This run uses the IHP SG13G2 PDK with a modified .lib file. The gates' delay, capacitance and power values were changed, so the results differ from those of the original IHP SG13G2. The other PDK files (.lef, .gds, wire RC) are unchanged.

### src/rtl/irq_ctrl_pkg.sv
// Shared types and defaults for the interrupt controller.
package irq_ctrl_pkg;

  typedef enum logic [1:0] {
    IDLE     = 2'd0,
    RAISE    = 2'd1,
    WAIT_ACK = 2'd2,
    SERVICE  = 2'd3
  } state_e;

  localparam int unsigned ACK_TIMEOUT_DEF = 16;
  localparam logic [15:0] VEC_BASE_DEF    = 16'h0000;

endpackage

### src/rtl/irq_prio_enc.sv
// Fixed-priority encoder: lowest set index wins; valid when any bit is set.
module irq_prio_enc #(
  parameter int unsigned N     = 4,
  parameter int unsigned IDX_W = 2
) (
  input  logic [N-1:0]     req,
  output logic [IDX_W-1:0] idx,
  output logic             valid
);

  // Scan from the top so the lowest set bit is the last to write idx.
  always_comb begin
    idx   = '0;
    valid = 1'b0;
    for (int i = N - 1; i >= 0; i--) begin
      if (req[i]) begin
        idx   = IDX_W'(i);
        valid = 1'b1;
      end
    end
  end

endmodule

### src/rtl/irq_ctrl.sv
// Edge-capturing, maskable, fixed-priority interrupt controller with an
// acknowledge timeout that re-raises the same vector.
module irq_ctrl
  import irq_ctrl_pkg::*;
#(
  parameter int unsigned  N_IRQ       = 4,
  parameter int unsigned  W           = 16,
  parameter logic [W-1:0] VEC_BASE    = W'(VEC_BASE_DEF),
  parameter int unsigned  ACK_TIMEOUT = ACK_TIMEOUT_DEF
) (
  input  logic             clk,
  input  logic             rst,
  input  logic [N_IRQ-1:0] irq_req,
  input  logic             mask_wr,
  input  logic [N_IRQ-1:0] mask_data,
  input  logic             int_ack,
  input  logic             rti,
  output logic             interrupt,
  output logic [W-1:0]     vec_addr,
  output logic [N_IRQ-1:0] pending,
  output logic             busy
);

  localparam int unsigned IDX_W = (N_IRQ > 1) ? $clog2(N_IRQ) : 1;
  localparam int unsigned CNT_W = (ACK_TIMEOUT > 1) ? $clog2(ACK_TIMEOUT) : 1;
  localparam logic [CNT_W-1:0] CNT_LAST = CNT_W'(ACK_TIMEOUT - 1);
  localparam logic [CNT_W-1:0] CNT_MAX  = '1;

  state_e             state, state_nxt;
  logic [N_IRQ-1:0]   prev_req;
  logic [N_IRQ-1:0]   mask;
  logic [N_IRQ-1:0]   rise;
  logic [N_IRQ-1:0]   clr_vec;
  logic [IDX_W-1:0]   active;
  logic [IDX_W-1:0]   sel_idx;
  logic               sel_valid;
  logic [CNT_W-1:0]   cnt;
  logic               ack_clr;
  logic               interrupt_nxt;
  logic               busy_nxt;

  irq_prio_enc #(
    .N     (N_IRQ),
    .IDX_W (IDX_W)
  ) u_prio (
    .req   (pending & mask),
    .idx   (sel_idx),
    .valid (sel_valid)
  );

  assign rise    = irq_req & ~prev_req;
  assign ack_clr = (state == WAIT_ACK) && int_ack;
  assign clr_vec = ack_clr ? (N_IRQ'(1) << active) : '0;

  // Request capture and mask; an ack clear overrides a same-cycle edge on the active line.
  always_ff @(posedge clk) begin
    if (rst) begin
      prev_req <= '0;
      pending  <= '0;
      mask     <= '1;
    end else begin
      prev_req <= irq_req;
      pending  <= (pending | rise) & ~clr_vec;
      if (mask_wr) begin
        mask <= mask_data;
      end
    end
  end

  // Next state and registered-output inputs.
  always_comb begin
    state_nxt     = state;
    interrupt_nxt = 1'b0;
    busy_nxt      = 1'b0;
    case (state)
      IDLE:     if (sel_valid) state_nxt = RAISE;
      RAISE:    state_nxt = WAIT_ACK;
      WAIT_ACK: begin
        if (int_ack) begin
          state_nxt = SERVICE;
        end else if (cnt == CNT_LAST) begin
          state_nxt = RAISE;
        end
      end
      SERVICE:  if (rti) state_nxt = IDLE;
      default:  state_nxt = IDLE;
    endcase
    interrupt_nxt = (state_nxt == RAISE);
    busy_nxt      = (state_nxt != IDLE);
  end

  // State, active vector, timeout counter and outputs.
  always_ff @(posedge clk) begin
    if (rst) begin
      state     <= IDLE;
      active    <= '0;
      cnt       <= '0;
      interrupt <= 1'b0;
      busy      <= 1'b0;
      vec_addr  <= VEC_BASE;
    end else begin
      state     <= state_nxt;
      interrupt <= interrupt_nxt;
      busy      <= busy_nxt;
      if (state == IDLE && sel_valid) begin
        active   <= sel_idx;
        vec_addr <= VEC_BASE + (W'(sel_idx) << 1);
      end
      if (state == RAISE) begin
        cnt <= '0;
      end else if (state == WAIT_ACK && cnt != CNT_MAX) begin
        cnt <= cnt + CNT_W'(1);
      end
    end
  end

endmodule

### config.mk
export PLATFORM = ihp-sg13g2
export DESIGN_NAME = irq_ctrl
export DESIGN_NICKNAME = d
export VERILOG_FILES = /design/src/rtl/irq_ctrl_pkg.sv /design/src/rtl/irq_prio_enc.sv /design/src/rtl/irq_ctrl.sv
export SDC_FILE = /design/constraint.sdc
export NUM_CORES = 1
export LEC_CHECK = 0
export ABC_AREA = 0
export BUFFER_PORTS_ARGS = -buffer_cell sg13g2_buf_2
export CORE_AREA = 25 25 88 91
export CTS_CLUSTER_SIZE = 4
export DETAILED_ROUTE_END_ITERATION = 10
export DIE_AREA = 0 0 113 116
export LIB_FILES = /design/modified/sg13g2_stdcell_typ_1p20V_25C.lib
export PLACE_DENSITY = 0.78
export SLEW_MARGIN = 0
export SYNTH_ARGS = -nofsm -noshare
export SYNTH_HDL_FRONTEND = slang
export SYNTH_SLANG_ARGS = --single-unit
### constraint.sdc
create_clock -name clk -period 1.07 [get_ports clk]
set_clock_uncertainty 0.2 [all_clocks]
set_input_delay 0.214 -clock clk [delete_from_list [all_inputs] [get_ports clk]]
set_output_delay 0.214 -clock clk [all_outputs]
set_load 0.01 [all_outputs]
### ihp-sg13g2_excerpts/config.mk
# Some lines of ihp-sg13g2/config.mk
# A value set with ?= is a default, which the design's own settings replace.
export DONT_USE_CELLS += \
sg13g2_lgcp_1 \
sg13g2_sighold \
sg13g2_slgcp_1 \
sg13g2_dfrbp_2
export CORE_MARGIN ?= 17.5
export PLACE_DENSITY ?= 0.65
export MIN_ROUTING_LAYER    ?= Metal2
export MAX_ROUTING_LAYER    ?= Metal5
### ihp-sg13g2_excerpts/tech.lef
# Some lines of ihp-sg13g2/lef/sg13g2_tech.lef
LAYER Metal2
  TYPE ROUTING ;
  DIRECTION VERTICAL ;
  PITCH 0.48 ;
  WIDTH 0.20 ;
END Metal2
LAYER Metal3
  TYPE ROUTING ;
  DIRECTION HORIZONTAL ;
  PITCH 0.42 ;
  WIDTH 0.20 ;
END Metal3
LAYER Metal4
  TYPE ROUTING ;
  DIRECTION VERTICAL ;
  PITCH 0.48 ;
  WIDTH 0.20 ;
END Metal4
LAYER Metal5
  TYPE ROUTING ;
  DIRECTION HORIZONTAL ;
  PITCH 0.42 ;
  WIDTH 0.20 ;
END Metal5
# Some lines of ihp-sg13g2/lef/sg13g2_stdcell.lef
SITE CoreSite
  CLASS CORE ;
  SIZE 0.48 BY 3.78 ;
END CoreSite
### ihp-sg13g2_excerpts/setRC.tcl
# Some lines of ihp-sg13g2/setRC.tcl
# Resistance in kohm and capacitance in pF, per um of wire. Final timing uses extracted values instead.
set_layer_rc -layer Metal2 -resistance 2.53519E-03 -capacitance 1.69121E-04
set_layer_rc -layer Metal3 -resistance 1.54329E-03 -capacitance 1.82832E-04
set_layer_rc -layer Metal4 -resistance 6.31424E-04 -capacitance 1.66454E-04
set_layer_rc -layer Metal5 -resistance 6.84051E-04 -capacitance 8.57431E-05
set_wire_rc -signal -resistance 2.07259E-03 -capacitance 1.73072E-04
set_wire_rc -clock -resistance 2.48603E-03 -capacitance 1.44812E-04
### ihp-sg13g2_excerpts/modified/cells.lib
/* modified .lib (not the original values) */
/* Excerpt of the modified library that the flow read. It holds, for a selection of cell families,
   the type with the most instances after synthesis of run 1. It also covers part of the worst setup
   path after synthesis of run 1. Delay tables are given for some arcs of that path, cut to the rows
   and columns near its slews and loads. The other tables are samples, cut to their first index
   points. Other cells, attributes and tables are omitted. */
/* /design/modified/sg13g2_stdcell_typ_1p20V_25C.lib (modified) */
library (sg13g2_stdcell_typ_1p20V_25C) {
  delay_model : table_lookup;
  capacitive_load_unit (1,pf);
  leakage_power_unit : "1pW";
  time_unit : "1ns";
  voltage_unit : "1V";
  nom_voltage : 1.2;
  power_lut_template (POWER_7x7ds1) {
    variable_1 : input_transition_time;
    variable_2 : total_output_net_capacitance;
  }
  lu_table_template (TIMING_DELAY_7x7ds1) {
    variable_1 : input_net_transition;
    variable_2 : total_output_net_capacitance;
  }
  power_lut_template (passive_POWER_7x1ds1) {
    variable_1 : input_transition_time;
  }
  cell (sg13g2_a21oi_1) {
    area : 9.072;
    cell_leakage_power : 236.967;
    pin (Y) {
      direction : "output";
      function : "!((A1*A2)+B1)";
      timing () {
        related_pin : "A2";
        timing_sense : negative_unate;
        timing_type : combinational;
        cell_rise (TIMING_DELAY_7x7ds1) {
          index_1 ("0.0186, 0.0966, 0.174");
          index_2 ("0.001, 0.0234");
          values ( \
            "0.036264, 0.123058", \
            "0.0548622, 0.14496", \
            "0.0660898, 0.163334" \
          );
        }
      }
    }
    pin (A1) {
      direction : "input";
      capacitance : 0.00452088;
    }
    pin (A2) {
      direction : "input";
      capacitance : 0.00457424;
    }
    pin (B1) {
      direction : "input";
      capacitance : 0.00431743;
    }
  }
  cell (sg13g2_a21oi_2) {
    area : 14.5152;
    pin (Y) {
      direction : "output";
      function : "!((A1*A2)+B1)";
      timing () {
        related_pin : "A2";
        timing_sense : negative_unate;
        timing_type : combinational;
        cell_fall (TIMING_DELAY_7x7ds1) {
          index_1 ("0.0186, 0.0966, 0.174");
          index_2 ("0.001, 0.0468");
          values ( \
            "0.0268786, 0.0910305", \
            "0.0453423, 0.115706", \
            "0.0571802, 0.137003" \
          );
        }
      }
    }
    pin (A1) {
      direction : "input";
      capacitance : 0.00871956;
    }
    pin (A2) {
      direction : "input";
      capacitance : 0.00912042;
    }
    pin (B1) {
      direction : "input";
      capacitance : 0.00846017;
    }
  }
  cell (sg13g2_and4_1) {
    area : 14.5152;
    cell_leakage_power : 343.314;
    pin (X) {
      direction : "output";
      function : "(A*B*C*D)";
      timing () {
        related_pin : "D";
        timing_sense : positive_unate;
        timing_type : combinational;
        cell_rise (TIMING_DELAY_7x7ds1) {
          index_1 ("0.0186, 0.0966, 0.174");
          index_2 ("0.001, 0.0234");
          values ( \
            "0.115925, 0.184687", \
            "0.139124, 0.208204", \
            "0.156162, 0.22611" \
          );
        }
      }
    }
    pin (A) {
      direction : "input";
      capacitance : 0.00274893;
    }
    pin (B) {
      direction : "input";
      capacitance : 0.00289512;
    }
    pin (C) {
      direction : "input";
      capacitance : 0.00288978;
    }
    pin (D) {
      direction : "input";
      capacitance : 0.00289901;
    }
  }
  cell (sg13g2_buf_1) {
    area : 7.2576;
    cell_leakage_power : 157.753;
    pin (X) {
      direction : "output";
      function : "A";
      timing () {
        related_pin : "A";
        timing_sense : positive_unate;
        timing_type : combinational;
        cell_rise (TIMING_DELAY_7x7ds1) {
          index_1 ("0.0186, 0.0966, 0.174");
          index_2 ("0.001, 0.0234");
          values ( \
            "0.0347906, 0.0807205", \
            "0.058082, 0.10446", \
            "0.0726516, 0.119545" \
          );
        }
      }
      internal_power () {
        related_pin : "A";
        rise_power (POWER_7x7ds1) {
          index_1 ("0.0186, 0.0966, 0.174");
          index_2 ("0.001, 0.0234, 0.039");
          values ( \
            "0.00445725, 0.00477705, 0.00476883", \
            "0.00424558, 0.00450771, 0.00456761", \
            "0.00427521, 0.0044675, 0.00447423" \
          );
        }
      }
    }
    pin (A) {
      direction : "input";
      capacitance : 0.00285187;
    }
  }
  cell (sg13g2_dfrbpq_1) {
    area : 48.9888;
    cell_leakage_power : 975.086;
    pin (Q) {
      direction : "output";
      function : "IQ";
      timing () {
        related_pin : "CLK";
        timing_sense : non_unate;
        timing_type : rising_edge;
        cell_rise (TIMING_DELAY_7x7ds1) {
          index_1 ("0.0186, 0.0966");
          index_2 ("0.001, 0.0234");
          values ( \
            "0.146933, 0.208263", \
            "0.18225, 0.24412" \
          );
        }
      }
    }
    pin (CLK) {
      direction : "input";
      capacitance : 0.00368367;
      internal_power () {
        rise_power (passive_POWER_7x1ds1) {
          index_1 ("0.0186, 0.0966");
          values ( \
            "0.00762229, 0.00735574" \
          );
        }
      }
    }
    pin (D) {
      direction : "input";
      capacitance : 0.00188809;
    }
    pin (RESET_B) {
      direction : "input";
      capacitance : 0.00676526;
    }
    ff (IQ,IQN) {
      clear : "RESET_B'";
      clocked_on : "CLK";
      next_state : "D";
    }
  }
  cell (sg13g2_inv_1) {
    area : 5.4432;
    cell_leakage_power : 105.845;
    pin (Y) {
      direction : "output";
      function : "!(A)";
      timing () {
        related_pin : "A";
        timing_sense : negative_unate;
        timing_type : combinational;
        cell_rise (TIMING_DELAY_7x7ds1) {
          index_1 ("0.0186, 0.0966");
          index_2 ("0.001, 0.0234");
          values ( \
            "0.0162461, 0.0670686", \
            "0.0314684, 0.100629" \
          );
        }
      }
    }
    pin (A) {
      direction : "input";
      capacitance : 0.00338359;
    }
  }
  cell (sg13g2_nand2_1) {
    area : 7.2576;
    cell_leakage_power : 147.055;
    pin (Y) {
      direction : "output";
      function : "!(A*B)";
      timing () {
        related_pin : "A";
        timing_sense : negative_unate;
        timing_type : combinational;
        cell_rise (TIMING_DELAY_7x7ds1) {
          index_1 ("0.0186, 0.0966, 0.174");
          index_2 ("0.001, 0.0234");
          values ( \
            "0.0111318, 0.0425615", \
            "0.0214157, 0.0634614", \
            "0.0265479, 0.0800209" \
          );
        }
      }
      internal_power () {
        related_pin : "B";
        rise_power (POWER_7x7ds1) {
          index_1 ("0.0186, 0.0966, 0.174");
          index_2 ("0.001, 0.0234");
          values ( \
            "0.00159206, 0.00171248", \
            "0.00146756, 0.00160138", \
            "0.00156251, 0.00155105" \
          );
        }
      }
    }
    pin (A) {
      direction : "input";
      capacitance : 0.00294365;
    }
    pin (B) {
      direction : "input";
      capacitance : 0.00303768;
    }
  }
  cell (sg13g2_nor2b_1) {
    area : 9.072;
    cell_leakage_power : 194.084;
    pin (Y) {
      direction : "output";
      function : "!(A+!B_N)";
    }
    pin (A) {
      direction : "input";
      capacitance : 0.00356665;
    }
    pin (B_N) {
      direction : "input";
      capacitance : 0.00276443;
    }
  }
  cell (sg13g2_nor2b_2) {
    area : 12.7008;
    pin (Y) {
      direction : "output";
      function : "!(A+!B_N)";
      timing () {
        related_pin : "B_N";
        timing_sense : positive_unate;
        timing_type : combinational;
        cell_rise (TIMING_DELAY_7x7ds1) {
          index_1 ("0.0186, 0.0966");
          index_2 ("0.001, 0.0468, 0.078");
          values ( \
            "0.053419, 0.145508, 0.20657", \
            "0.0792771, 0.171446, 0.232703" \
          );
        }
      }
    }
    pin (A) {
      direction : "input";
      capacitance : 0.00691941;
    }
    pin (B_N) {
      direction : "input";
      capacitance : 0.00327017;
    }
  }
  cell (sg13g2_o21ai_1) {
    area : 9.072;
    cell_leakage_power : 170.964;
    pin (Y) {
      direction : "output";
      function : "!((A1+A2)*B1)";
      timing () {
        related_pin : "A1";
        timing_sense : negative_unate;
        timing_type : combinational;
        cell_rise (TIMING_DELAY_7x7ds1) {
          index_1 ("0.0186, 0.0966");
          index_2 ("0.001, 0.0234");
          values ( \
            "0.0494627, 0.165484", \
            "0.0705577, 0.189464" \
          );
        }
      }
    }
    pin (A1) {
      direction : "input";
      capacitance : 0.00354013;
    }
    pin (A2) {
      direction : "input";
      capacitance : 0.00350763;
    }
    pin (B1) {
      direction : "input";
      capacitance : 0.00337011;
    }
  }
  cell (sg13g2_or2_2) {
    area : 10.8864;
    cell_leakage_power : 388.355;
    pin (X) {
      direction : "output";
      function : "(A+B)";
      timing () {
        related_pin : "A";
        timing_sense : positive_unate;
        timing_type : combinational;
        cell_rise (TIMING_DELAY_7x7ds1) {
          index_1 ("0.0186, 0.0966, 0.174");
          index_2 ("0.001, 0.0468, 0.078");
          values ( \
            "0.0459384, 0.095349, 0.12547", \
            "0.0746042, 0.124545, 0.154655", \
            "0.0941864, 0.145606, 0.175666" \
          );
        }
      }
    }
    pin (A) {
      direction : "input";
      capacitance : 0.00319292;
    }
    pin (B) {
      direction : "input";
      capacitance : 0.00296872;
    }
  }
  cell (sg13g2_tiehi) {
    area : 7.2576;
    cell_leakage_power : 73.1633;
    pin (L_HI) {
      direction : "output";
      function : "1";
    }
  }
  cell (sg13g2_xor2_1) {
    area : 14.5152;
    cell_leakage_power : 334.519;
    pin (X) {
      direction : "output";
      function : "(A^B)";
      timing () {
        related_pin : "A";
        timing_sense : non_unate;
        timing_type : combinational;
        cell_rise (TIMING_DELAY_7x7ds1) {
          index_1 ("0.0186, 0.0966, 0.174");
          index_2 ("0.001, 0.0234");
          values ( \
            "0.0481555, 0.156347", \
            "0.0716185, 0.183489", \
            "0.085977, 0.206337" \
          );
        }
      }
    }
    pin (A) {
      direction : "input";
      capacitance : 0.00626234;
    }
    pin (B) {
      direction : "input";
      capacitance : 0.00559781;
    }
  }
}
(results with the modified .lib)
After elaboration in Yosys (flattened, before gate mapping)
Cells that the tools add are included.
W data, S select, Z words.

operators by class
  add/sub/neg operators = 1
  multipliers = 0
  divide/modulo/power cells = 0
  magnitude comparators = 0
  equal/unequal tests = 6
  shift operators = 1
  muxes and demuxes = 14
  bitwise gates (word level) = 6
  reductions and logical operators = 6

operators by type and width
  operator               number
  $mux W2                8
  $and A4 B4 Y4          3
  $not A4 Y4             2
  $pmux W2 S4            1
  $add A4 B1 Y4 const B  1
  $eq A2 B1 Y1 const B   2
  $eq A2 B2 Y1 const B   2
  $eq A4 B4 Y1 const B   1
  $mux W1                4
  $mux W4                1
  $ne A4 B4 Y1 const B   1
  $or A4 B4 Y4           1
  $shl A1 B2 Y4 const A  1
  $logic_and A1 B1 Y1    3
  $logic_not A2 Y1       1
  $reduce_bool A2 Y1     1
  $reduce_or A2 Y1       1

storage, ports and cells
  register bits = 22
  bits in latches = 0
  bits in writable memories = 0
  bits in read-only memories = 0
  input port bits = 13
  output and inout port bits = 22
  word-level logic and storage cells = 42
  memories kept = 0

Longest topological paths before layout
Gate-level depths: netlist of run 1.

  depth after elaboration = 8
  mapped depth = 4
  depth with buffers taken out = 4

By module
Synthesis of run 1 repeated with hierarchy kept, for this count alone.

second synthesis, totals
  cell total of the unflattened synthesis = 118
  area total of the unflattened synthesis = 1965.0 µm²

by module, submodules not included
  module        times used  cells each  area each (µm²)  seq. area each (µm²)
  irq_ctrl      1           112         1908.7           1077.8
  irq_prio_enc  1           6           56.2             0.0

Least setup slack after synthesis of run 1
Ideal clock, no wire load.

  path kind = flip-flop to flip-flop
  from = reg state[1]
  to = reg busy
  library setup time = 0.114 ns
  arrival time = 0.564 ns
  data required time = 0.756 ns
  slack = 0.192 ns
  cell stages (with the launch flop) = 5
  path buffers = 0
  period minus slack after synthesis = 0.878 ns
  cells stage by stage = dfrbpq_1 nor2b_2 and4_1 a21oi_2 a21oi_1

between the ends
  cells in the longest elaborated chain, start to end = 4
  elaborated cells on any way between the ends = 10
  classes of those cells = 3 x eq/ne; 5 x mux; 2 x reduce/logical

ends and longest elaborated chain
  what                    RTL line         RTL
  from (decl)             irq_ctrl.sv:29   state_e state, state_nxt;
  from (signal assigned)  irq_ctrl.sv:102  state <= state_nxt;
  $mux W2                 irq_ctrl.sv:81   end else if (cnt == CNT_LAST) begin
  $mux W2                 irq_ctrl.sv:79   if (int_ack) begin
  $pmux W2 S4 (*)         irq_ctrl.sv:75   case (state)
  $reduce_bool A2 Y1 (*)  irq_ctrl.sv:89   busy_nxt = (state_nxt != IDLE);
  to (signal assigned)    irq_ctrl.sv:104  busy <= busy_nxt;
  to (decl)               irq_ctrl.sv:21   output logic busy

Mark *: on every way between the ends. The rest lies on a longest branch, timed or not.
A chain may end at the register's enable or synchronous reset.

Worst setup path in the final report of run 1
Ends and elaborated chain as after synthesis.

Cells and area after synthesis of run 1, for the excerpt's cell types
instances and area
  cell type                      number  area (µm²)
  dfrbpq_1                       22      1077.8
  buf_1                          15      108.9
  nand2_1                        13      94.3
  a21oi_1                        9       81.6
  inv_1                          8       43.5
  nor2b_1                        5       45.4
  o21ai_1                        5       45.4
  xor2_1                         2       29.0
  a21oi_2                        1       14.5
  and4_1                         1       14.5
  nor2b_2                        1       12.7
  or2_2                          1       10.9
  tiehi                          1       7.3
  types not in the excerpt (13)  36      348.3
  all cells                      120     1934.1

Slew, load and delay along the worst setup path after synthesis of run 1
Ideal clock, no wire load.

launch
  path kind = flip-flop to flip-flop
  clock arrival at the launching flip-flop = 0.0000 ns

arc by arc
  cell type  timing arc  edges       slew at the input (ns)  load (pF)  arc delay (ns)
  dfrbpq_1   CLK->Q      rise->rise  0.0000                  0.0231     0.1988
  nor2b_2    B_N->Y      rise->rise  0.0958                  0.0155     0.1081
  and4_1     D->X        rise->rise  0.0616                  0.0093     0.1541
  a21oi_2    A2->Y       rise->fall  0.0524                  0.0157     0.0563
  a21oi_1    A2->Y       fall->rise  0.0480                  0.0019     0.0467

at the end point
  arrival time = 0.5640 ns
  data required time = 0.7564 ns
  slack = 0.1923 ns

(results with the modified .lib)
==> results of run 1 <==
registers in the layout (all words and copies together) (netlist names):
| name | cells |
|---|---|
| state | 2 |
| mask | 4 |
| prev_req | 4 |
| busy | 1 |
| active | 2 |
| interrupt | 1 |
| cnt | 4 |
| pending | 4 |
final timing paths:
check,start,to,slack [ps],cells past startpoint
setup / recovery,state[1],busy,120,4
hold / removal,rst,prev_req[1],9,2
setup reg to reg,state[1],busy,120,4
hold reg to reg,mask[3],mask[3],70,2
metrics by stage:
stage	setup slack [ps]	instances	cell area [um^2]
after global routing	81.0	175	2450
after detailed placement	142	160	2260
after floorplan	192	154	2180
after CTS	123	175	2450
after global placement	169	160	2260
final	123	175	2450
kinds of logic (layout without fill, tap and decap cells):
| kind of cell | Yosys count | after routing | synth area share (%) |
|---|---|---|---|
| other | 2 | 36 | 0.750 |
| DFF | 22 | 22 | 55.7 |
| AOI/OAI and AO/OA | 20 | 20 | 10.6 |
| xor gates and xnor gates | 2 | 2 | 1.50 |
| and+or+nand+nor | 51 | 51 | 23.5 |
| buffers and inverters | 23 | 44 | 7.88 |
cell type report:
cell class	count	share of cell area (%)
clock buffers	5	1.85
inverters	8	1.78
clock inverters	2	0.445
flip-flops and latches	22	44.0
tie cells	36	10.7
multi-input cells	73	28.2
repair buffers	29	13.0
critical path, delay by kind of cell (launching register included):
| family | cells | cell delay [ps] |
|---|---|---|
| compound gates | 2 | 110 |
| simple gates | 2 | 280 |
| flops | 1 | 250 |
timing repair:
| item | CTS | global route |
|---|---|---|
| resized for setup | 0 | 0 |
| endpoints found under the hold margin | 9 | 0 |
| hold buffers | 8 | 0 |
layer usage:
| layer | share of wire (%) | GRT usage, % | vias up | wire, um |
|---|---|---|---|---|
| Metal1 | - | - | 476 | - |
| Metal2 | 57 | 11.0 | 365 | 2130 |
| Metal3 | 42 | 6.19 | 8 | 1580 |
| Metal4 | 1.2 | 0 | 0 | 44 |
| Metal5 | 0 | 0 | - | 0 |
power groups by stage:
stage	clock, mW	sequential [mW]	combinational [mW]
after global routing	0.323	0.887	0.299
after CTS	0.297	0.878	0.267
after global placement	0	0.884	0.242
after detailed placement	0	0.889	0.250
final	0.287	0.879	0.268
after floorplan	0	0.883	0.179
synthesized netlist by cell type (all sizes together):
library cell  number  area share, %
dfrbpq            22             56
buf               15            5.6
nand2             13            4.9
a21oi             10            5.0
inv                8            2.3
nand3              8            3.8
nand2b             7            3.3
nor2b              6            3.0
nor2               5            1.9
nor3               5            2.7
o21ai              5            2.3
a221oi             2            1.5
a22oi              2            1.1
nand4              2            1.1
or2                2            1.0
xor2               2            1.5
a21o               1           0.66
and2               1           0.47
and3               1           0.66
and4               1           0.75
tiehi              1           0.38
tielo              1           0.38
==> results.toml, run 1 <==
[clocking]
cts_htree_levels = 2
cts_tree = "done"
clkLatencyLatePin_ps = 140
clockBufferDepth = 2
cts_sinks = 22
clkTransAtPathRegs_ps = 50
root_buffer = "buf_2"
cts_setup_buffers = 0
numCtsBuffers = 5

[job]
maxCapViolCount = 0

[power_and_ir_drop]
vdd.ir_drop.worst_uv = 2950
seqPwrFrac_pct = 61.3
swShare_pct = 28.9
comb_power_share_pct = 18.7
p_switching_mw = 0.415
leakage_nw = 152
intPower_mw = 1.02
p_total_mw = 1.43
powerDensity_mw_per_mm2 = 585
clkPwrFrac_pct = 20.0

[routing]
drc = 0
routed_wl_um = 3760
vias = 849
drtPass1Iterations = 4
drtIter0Drc = 57
viasPerCell = 4.85
wire_per_inst_um = 21.5
ant_nets = 0

[timing]
hold_viol = 0
setup_viol = 0
maxSlewHeadroom_pct = 93.9
setup_tns_ps = 0
rsz0062_at_grt = "false"
holdWs_ps = 9.39
fin_crit_sh_pct = 88.5
drv_slew = 0
drv_fanout = 0
finalCriticalPeriod_ps = 947
max_freq_ghz = 1.06
worstMarginPinSlew_ps = 154

[logic_synthesis]
syn_inst = 120
syn_area_per_cell_um2 = 16.1
ys_types = 26
synth_seq_area_share_pct = 55.7
ys_warn_count = 1
syn-cell-area_mm2 = 0.00193
synth_seq_cells = 22

[worst_setup_path]
end_kind = "register"
path_max_fanout = 7
cp.required_ps = 900
critical-path-max-stage-delay_ps = 250
start_kind = "register"
crit_type = "reg2reg"
slowest_stage = "dfrbpq_1"
path_cells = "nor2b_2 -> and4_1 -> a21oi_2 -> a21oi_1"
worstPathArrival_ps = 780

[global_route]
grt_pass1_wl_um = 5920
grt_start_max_net_pins = 9
overflow = 0
first_global_vias = 895
track_usage_pct = 4.17
antenna_found_initial = 0

[floorplan]
coreArea_mm2 = 0.00401
dieArea_mm2 = 0.0131
initial_core_util_pct = 48.2
rows = 17
die_w_um = 113
die_h_um = 116
io_pins = 35
tap_cells = 0

[finish]
final_common_cell = "buf_2"
final_util_pct = 61.0
regArea_mm2 = 0.00108
nFillCells = 214
drive_gt1_share_pct = 16.6
syn2layout_area_growth_pct = 26.5
layout.nets = 188
final_cell_mix = "25 x buf_2, 22 x dfrbpq_1, 22 x tiehi, 14 x tielo, 13 x nand2_1"
diodes = 0
multiInputGateArea_um2 = 689

[place]
portBuffers = 20
gp_congestion = 0.533
hpwl_um = 2990

[hold_path]
holdCritPathClass = "in2reg"

[outcome]
status = "finished clean"
(Power assumes the default switching activity.)
==> run 2, diff against run 1 <==
--- a/config.mk
+++ b/config.mk
@@ -12,7 +12,7 @@
 export DETAILED_ROUTE_END_ITERATION = 10
 export DIE_AREA = 0 0 113 116
 export LIB_FILES = /design/modified/sg13g2_stdcell_typ_1p20V_25C.lib
-export PLACE_DENSITY = 0.78
+export PLACE_DENSITY_LB_ADDON = 0.12
 export SLEW_MARGIN = 0
 export SYNTH_ARGS = -nofsm -noshare
 export SYNTH_HDL_FRONTEND = slang
(results with the modified .lib)
==> run 2 against run 1 <==
  * First-iteration DRC count fell by 5.3%
  * Combinational power barely moved
  * Maximum frequency fell by 5.9%
  * Largest cell class unchanged
  * Clock power rose by 2%
  * Flip-flop and latch count did not move
  * Worst hold slack improved by 1.3 ps
  * Sequential share of layout area fell by 0.58 points
  * Count of clock-buffer cells in the layout did not move
  * Sequential power barely moved
==> results.toml, run 2 (same netlist as run 1, synthesis figures left out) <==
[outcome]
status = "finished clean"

[routing]
wire_per_inst_um = 21.3
drc = 0
drtIter0Drc = 54
ant_nets = 0
viasPerCell = 5.05
vias = 893
routed_wl_um = 3780
drtPass1Iterations = 4

[clocking]
cts_setup_buffers = 0
clkTransAtPathRegs_ps = 50
cts_tree = "done"
cts_htree_levels = 2
clkLatencyLatePin_ps = 150
clockBufferDepth = 2
root_buffer = "buf_2"
numCtsBuffers = 5
cts_sinks = 22

[power_and_ir_drop]
powerDensity_mw_per_mm2 = 581
leakage_nw = 146
intPower_mw = 1.02
vdd.ir_drop.worst_uv = 7650
p_total_mw = 1.44
seqPwrFrac_pct = 60.8
clkPwrFrac_pct = 20.4
p_switching_mw = 0.420
comb_power_share_pct = 18.8
swShare_pct = 29.1

[global_route]
gr-usage-metal3_pct = 5.82
antenna_found_initial = 0
track_usage_pct = 4.16
grt_start_max_net_pins = 9
grt_pass1_wl_um = 5790
grt_util_metal4_pct = 0
top_usage_layer = "Metal2"
overflow = 0
grt_util_metal2_pct = 11.4
first_global_vias = 893

[timing]
max_freq_ghz = 0.993
maxSlewHeadroom_pct = 94.3
setup_tns_ps = 0
rsz0062_at_grt = "false"
setup_viol = 0
drv_fanout = 0
holdWs_ps = 10.7
hold_viol = 0
finalCriticalPeriod_ps = 1010
fin_crit_sh_pct = 94.1
drv_slew = 0
worstMarginPinSlew_ps = 144

[hold_path]
min-delay-start = "mask_wr"
holdCritPathClass = "in2reg"

[finish]
syn2layout_area_growth_pct = 28.2
drive_gt1_share_pct = 16.4
finalNonFillerCells = 177
final_cell_mix = "25 x buf_2, 22 x dfrbpq_1, 22 x tiehi, 14 x tielo, 13 x nand2_1"
final_common_cell = "buf_2"
layout.nets = 190
final_util_pct = 61.9
diodes = 0

[floorplan]
io_pins = 35
initial_core_util_pct = 48.2
die_w_um = 113
die_h_um = 116
coreArea_mm2 = 0.00401
dieArea_mm2 = 0.0131
rows = 17
tap_cells = 0

[worst_setup_path]
end_kind = "register"
startpoint = "rst"
worstPathArrival_ps = 840
r2r_start = "state[1]"
path_common_cell = "dlygate4sd3_1"
critical-path-top-delay-family = "buffers and inverters"
cp.required_ps = 910
slowest_stage = "dlygate4sd3_1"
path_cells = "dlygate4sd3_1 -> buf_2 -> nor2b_1 -> dlygate4sd3_1"
critical-path-max-stage-delay_ps = 250
crit_type = "in2reg"
path_max_fanout = 8
path_buf_inv = 3
start_kind = "primary input"

[place]
place_inst = 160
gp_congestion = 0.506
hpwl_um = 2960
portBuffers = 20

[job]
maxCapViolCount = 0
run 2: layout make-up:
| cell class | count | area (um^2) |
|---|---|---|
| fillers | 224 | 1530 |
| flip-flops and latches | 22 | 1080 |
| multi-input cells | 73 | 689 |
| repair buffers | 31 | 352 |
| tie cells | 36 | 261 |
| clock buffers | 5 | 45.4 |
| inverters | 8 | 43.5 |
| clock inverters | 2 | 10.9 |
run 2: what timing repair did:
item                      in CTS  in global routing
hold endpoints to repair      10                  0
resized for setup              0                  0
hold buffers                  10                  0
run 2: tightest hold or removal path, cell delays in order:
cell	delay, ps
buf_2	60
nand2_1	20
nand3_1	30
run 2: routing by layer:
layer   wire, um  share of wire [%]
Metal3      1500                 40
Metal5         0                  0
Metal4        27               0.71
Metal2      2250                 60
run 2: power by group through the flow:
stage | clock (mW) | combinational [mW] | sequential (mW)
finish | 0.293 | 0.271 | 0.876
global route | 0.337 | 0.309 | 0.882
CTS | 0.305 | 0.271 | 0.875
detailed placement | 0 | 0.251 | 0.887
global placement | 0 | 0.247 | 0.884
floorplan | 0 | 0.179 | 0.883
run 2: final timing paths:
| path | to | slack [ps] | cells past startpoint |
|---|---|---|---|
| hold / removal | mask[2] | 10 | 3 |
| hold reg to reg | pending[2] | 70 | 2 |
| setup / recovery | prev_req[1] | 60 | 4 |
| setup reg to reg | busy | 120 | 4 |
run 2: metrics by stage:
stage                     area, um^2  setup slack [ps]
final                           2480              62.9
after global placement          2260               164
after detailed placement        2260               139
after global routing            2480              52.8
after CTS                       2480              76.2
after floorplan                 2180               192
==> run 3, diff against run 2 <==
--- a/config.mk
+++ b/config.mk
@@ -7,10 +7,10 @@
 export LEC_CHECK = 0
 export ABC_AREA = 0
 export BUFFER_PORTS_ARGS = -buffer_cell sg13g2_buf_2
-export CORE_AREA = 25 25 88 91
+export CORE_MARGIN = 25
+export CORE_UTILIZATION = 44
 export CTS_CLUSTER_SIZE = 4
 export DETAILED_ROUTE_END_ITERATION = 10
-export DIE_AREA = 0 0 113 116
 export LIB_FILES = /design/modified/sg13g2_stdcell_typ_1p20V_25C.lib
 export PLACE_DENSITY_LB_ADDON = 0.12
 export SLEW_MARGIN = 0
(results with the modified .lib)
==> run 3 against run 2 <==
  * Worst hold slack gained 1.5 ps
  * Worst setup slack gained 3.8 ps
  * Total power shrank 0.77%
  * Non-clock buffer count is the same
  * Die area grew 3.2%
  * Critical endpoint is now prev_req[3]
  * Largest cell class unchanged
  * Highest routed layer unchanged
==> results.toml, run 3 (same netlist as run 1, synthesis figures left out) <==
[clocking]
clockBufferDepth = 2
cts_htree_levels = 2
cts_hold_buf = 10
root_buffer = "buf_2"
numCtsBuffers = 5
clkTransAtPathRegs_ps = 50
clkLatencyLatePin_ps = 140
cts_setup_buffers = 0
cts_sinks = 22
cts_tree = "done"
cts_resized = 0

[worst_setup_path]
path_buf_inv = 3
critical-path-max-stage-delay_ps = 250
cp.required_ps = 900
r2r_start = "state[1]"
path_cells = "dlygate4sd3_1 -> buf_2 -> nor2b_1 -> dlygate4sd3_1"
reg2reg_depth = 4
start_kind = "primary input"
worstReg2RegEnd = "busy"
crit_type = "in2reg"
critical-path-top-delay-family = "buffers and inverters"
slowest_stage = "dlygate4sd3_1"
path_common_cell = "dlygate4sd3_1"
rrSetupSlack_ps = 120
end_kind = "register"
path_max_fanout = 8
worstPathArrival_ps = 840

[job]
maxCapViolCount = 0

[outcome]
status = "finished clean"

[routing]
wire_per_inst_um = 20.3
drtPass1Iterations = 4
route.metal3.wl_um = 1630
ant_nets = 0
routed_wl_um = 3590
metal2Wirelength_um = 1950
viasPerCell = 4.77
drtIter0Drc = 46
vias = 844
drc = 0
wl_metal4_um = 16

[floorplan]
coreArea_mm2 = 0.00423
initial_core_util_pct = 45.8
die_h_um = 116
tap_cells = 0
io_pins = 35
die_w_um = 116
rows = 17
dieArea_mm2 = 0.0135

[place]
gp_congestion = 0.550
hpwl_um = 2890
portBuffers = 20

[global_route]
overflow = 0
grt_start_max_net_pins = 9
gr-usage-metal3_pct = 6.34
grt_util_metal4_pct = 0
first_global_vias = 914
grt_util_metal2_pct = 9.23
antenna_found_initial = 0
track_usage_pct = 3.82
top_usage_layer = "Metal2"
grt_pass1_wl_um = 5630

[finish]
syn2layout_area_growth_pct = 28.2
layout.nets = 190
drive_gt1_share_pct = 16.4
final_cell_mix = "25 x buf_2, 22 x dfrbpq_1, 22 x tiehi, 14 x tielo, 13 x nand2_1"
final_common_cell = "buf_2"
diodes = 0
final_util_pct = 58.7

[timing]
drv_fanout = 0
holdWs_ps = 12.2
setup_tns_ps = 0
rsz0062_at_grt = "false"
setup_viol = 0
worstMarginPinSlew_ps = 143
drv_slew = 0
max_freq_ghz = 0.997
finalCriticalPeriod_ps = 1000
hold_viol = 0
fin_crit_sh_pct = 93.8
maxSlewHeadroom_pct = 94.3

[hold_path]
holdCritPathClass = "in2reg"
min-delay-start = "mask_wr"
min_to = "mask[0]"
holdPathStages = 3

[power_and_ir_drop]
powerDensity_mw_per_mm2 = 576
vdd.ir_drop.worst_uv = 3600
p_total_mw = 1.43
leakage_nw = 164
-- run 3: metal layers --
metal | part of all wire [%] | up-vias
Metal5 | 0 | -
Metal4 | 0.45 | 0
Metal3 | 45 | 8
Metal2 | 54 | 356
Metal1 | - | 480
-- run 3: how the worst max path moves through the flow --
stage,start,endpoint,slack [ps],depth (start not counted)
floorplan,state[1],busy,190,4
global placement,state[1],busy,170,4
CTS,rst,prev_req[3],80,4
finish,rst,prev_req[3],70,4
global route,rst,prev_req[3],60,4
detailed placement,state[1],busy,140,4
-- run 3: layout make-up --
class,instances,area [um^2]
inverter,8,43.5
tie,36,261
sequential,22,1080
clock inverter,2,10.9
clock buffer,5,45.4
timing repair buffer,31,352
multi-input combinational,73,689
fill,235,1750
-- run 3: where the power goes --
part | total (mW) | internal (mW) | switching (mW)
logic | 0.271 | 0.116 | 0.155
clock network | 0.283 | 0.0807 | 0.202
registers | 0.876 | 0.825 | 0.0511
total | 1.43 | 1.02 | 0.408
-- run 3: worst register-to-register path, stage delays in order (launching register included) --
cell and delay, ps:
dfrbpq_1 240, nor2b_2 120, and4_1 160, a21oi_2 60
a21oi_1 50
-- run 3: per-stage QoR --
step | worst slack, ps | cells | area, um^2
floorplan | 192 | 154 | 2180
global placement | 167 | 160 | 2260
detailed placement | 138 | 160 | 2260
CTS | 75.5 | 177 | 2480
global route | 61.1 | 177 | 2480
finish | 66.7 | 177 | 2480
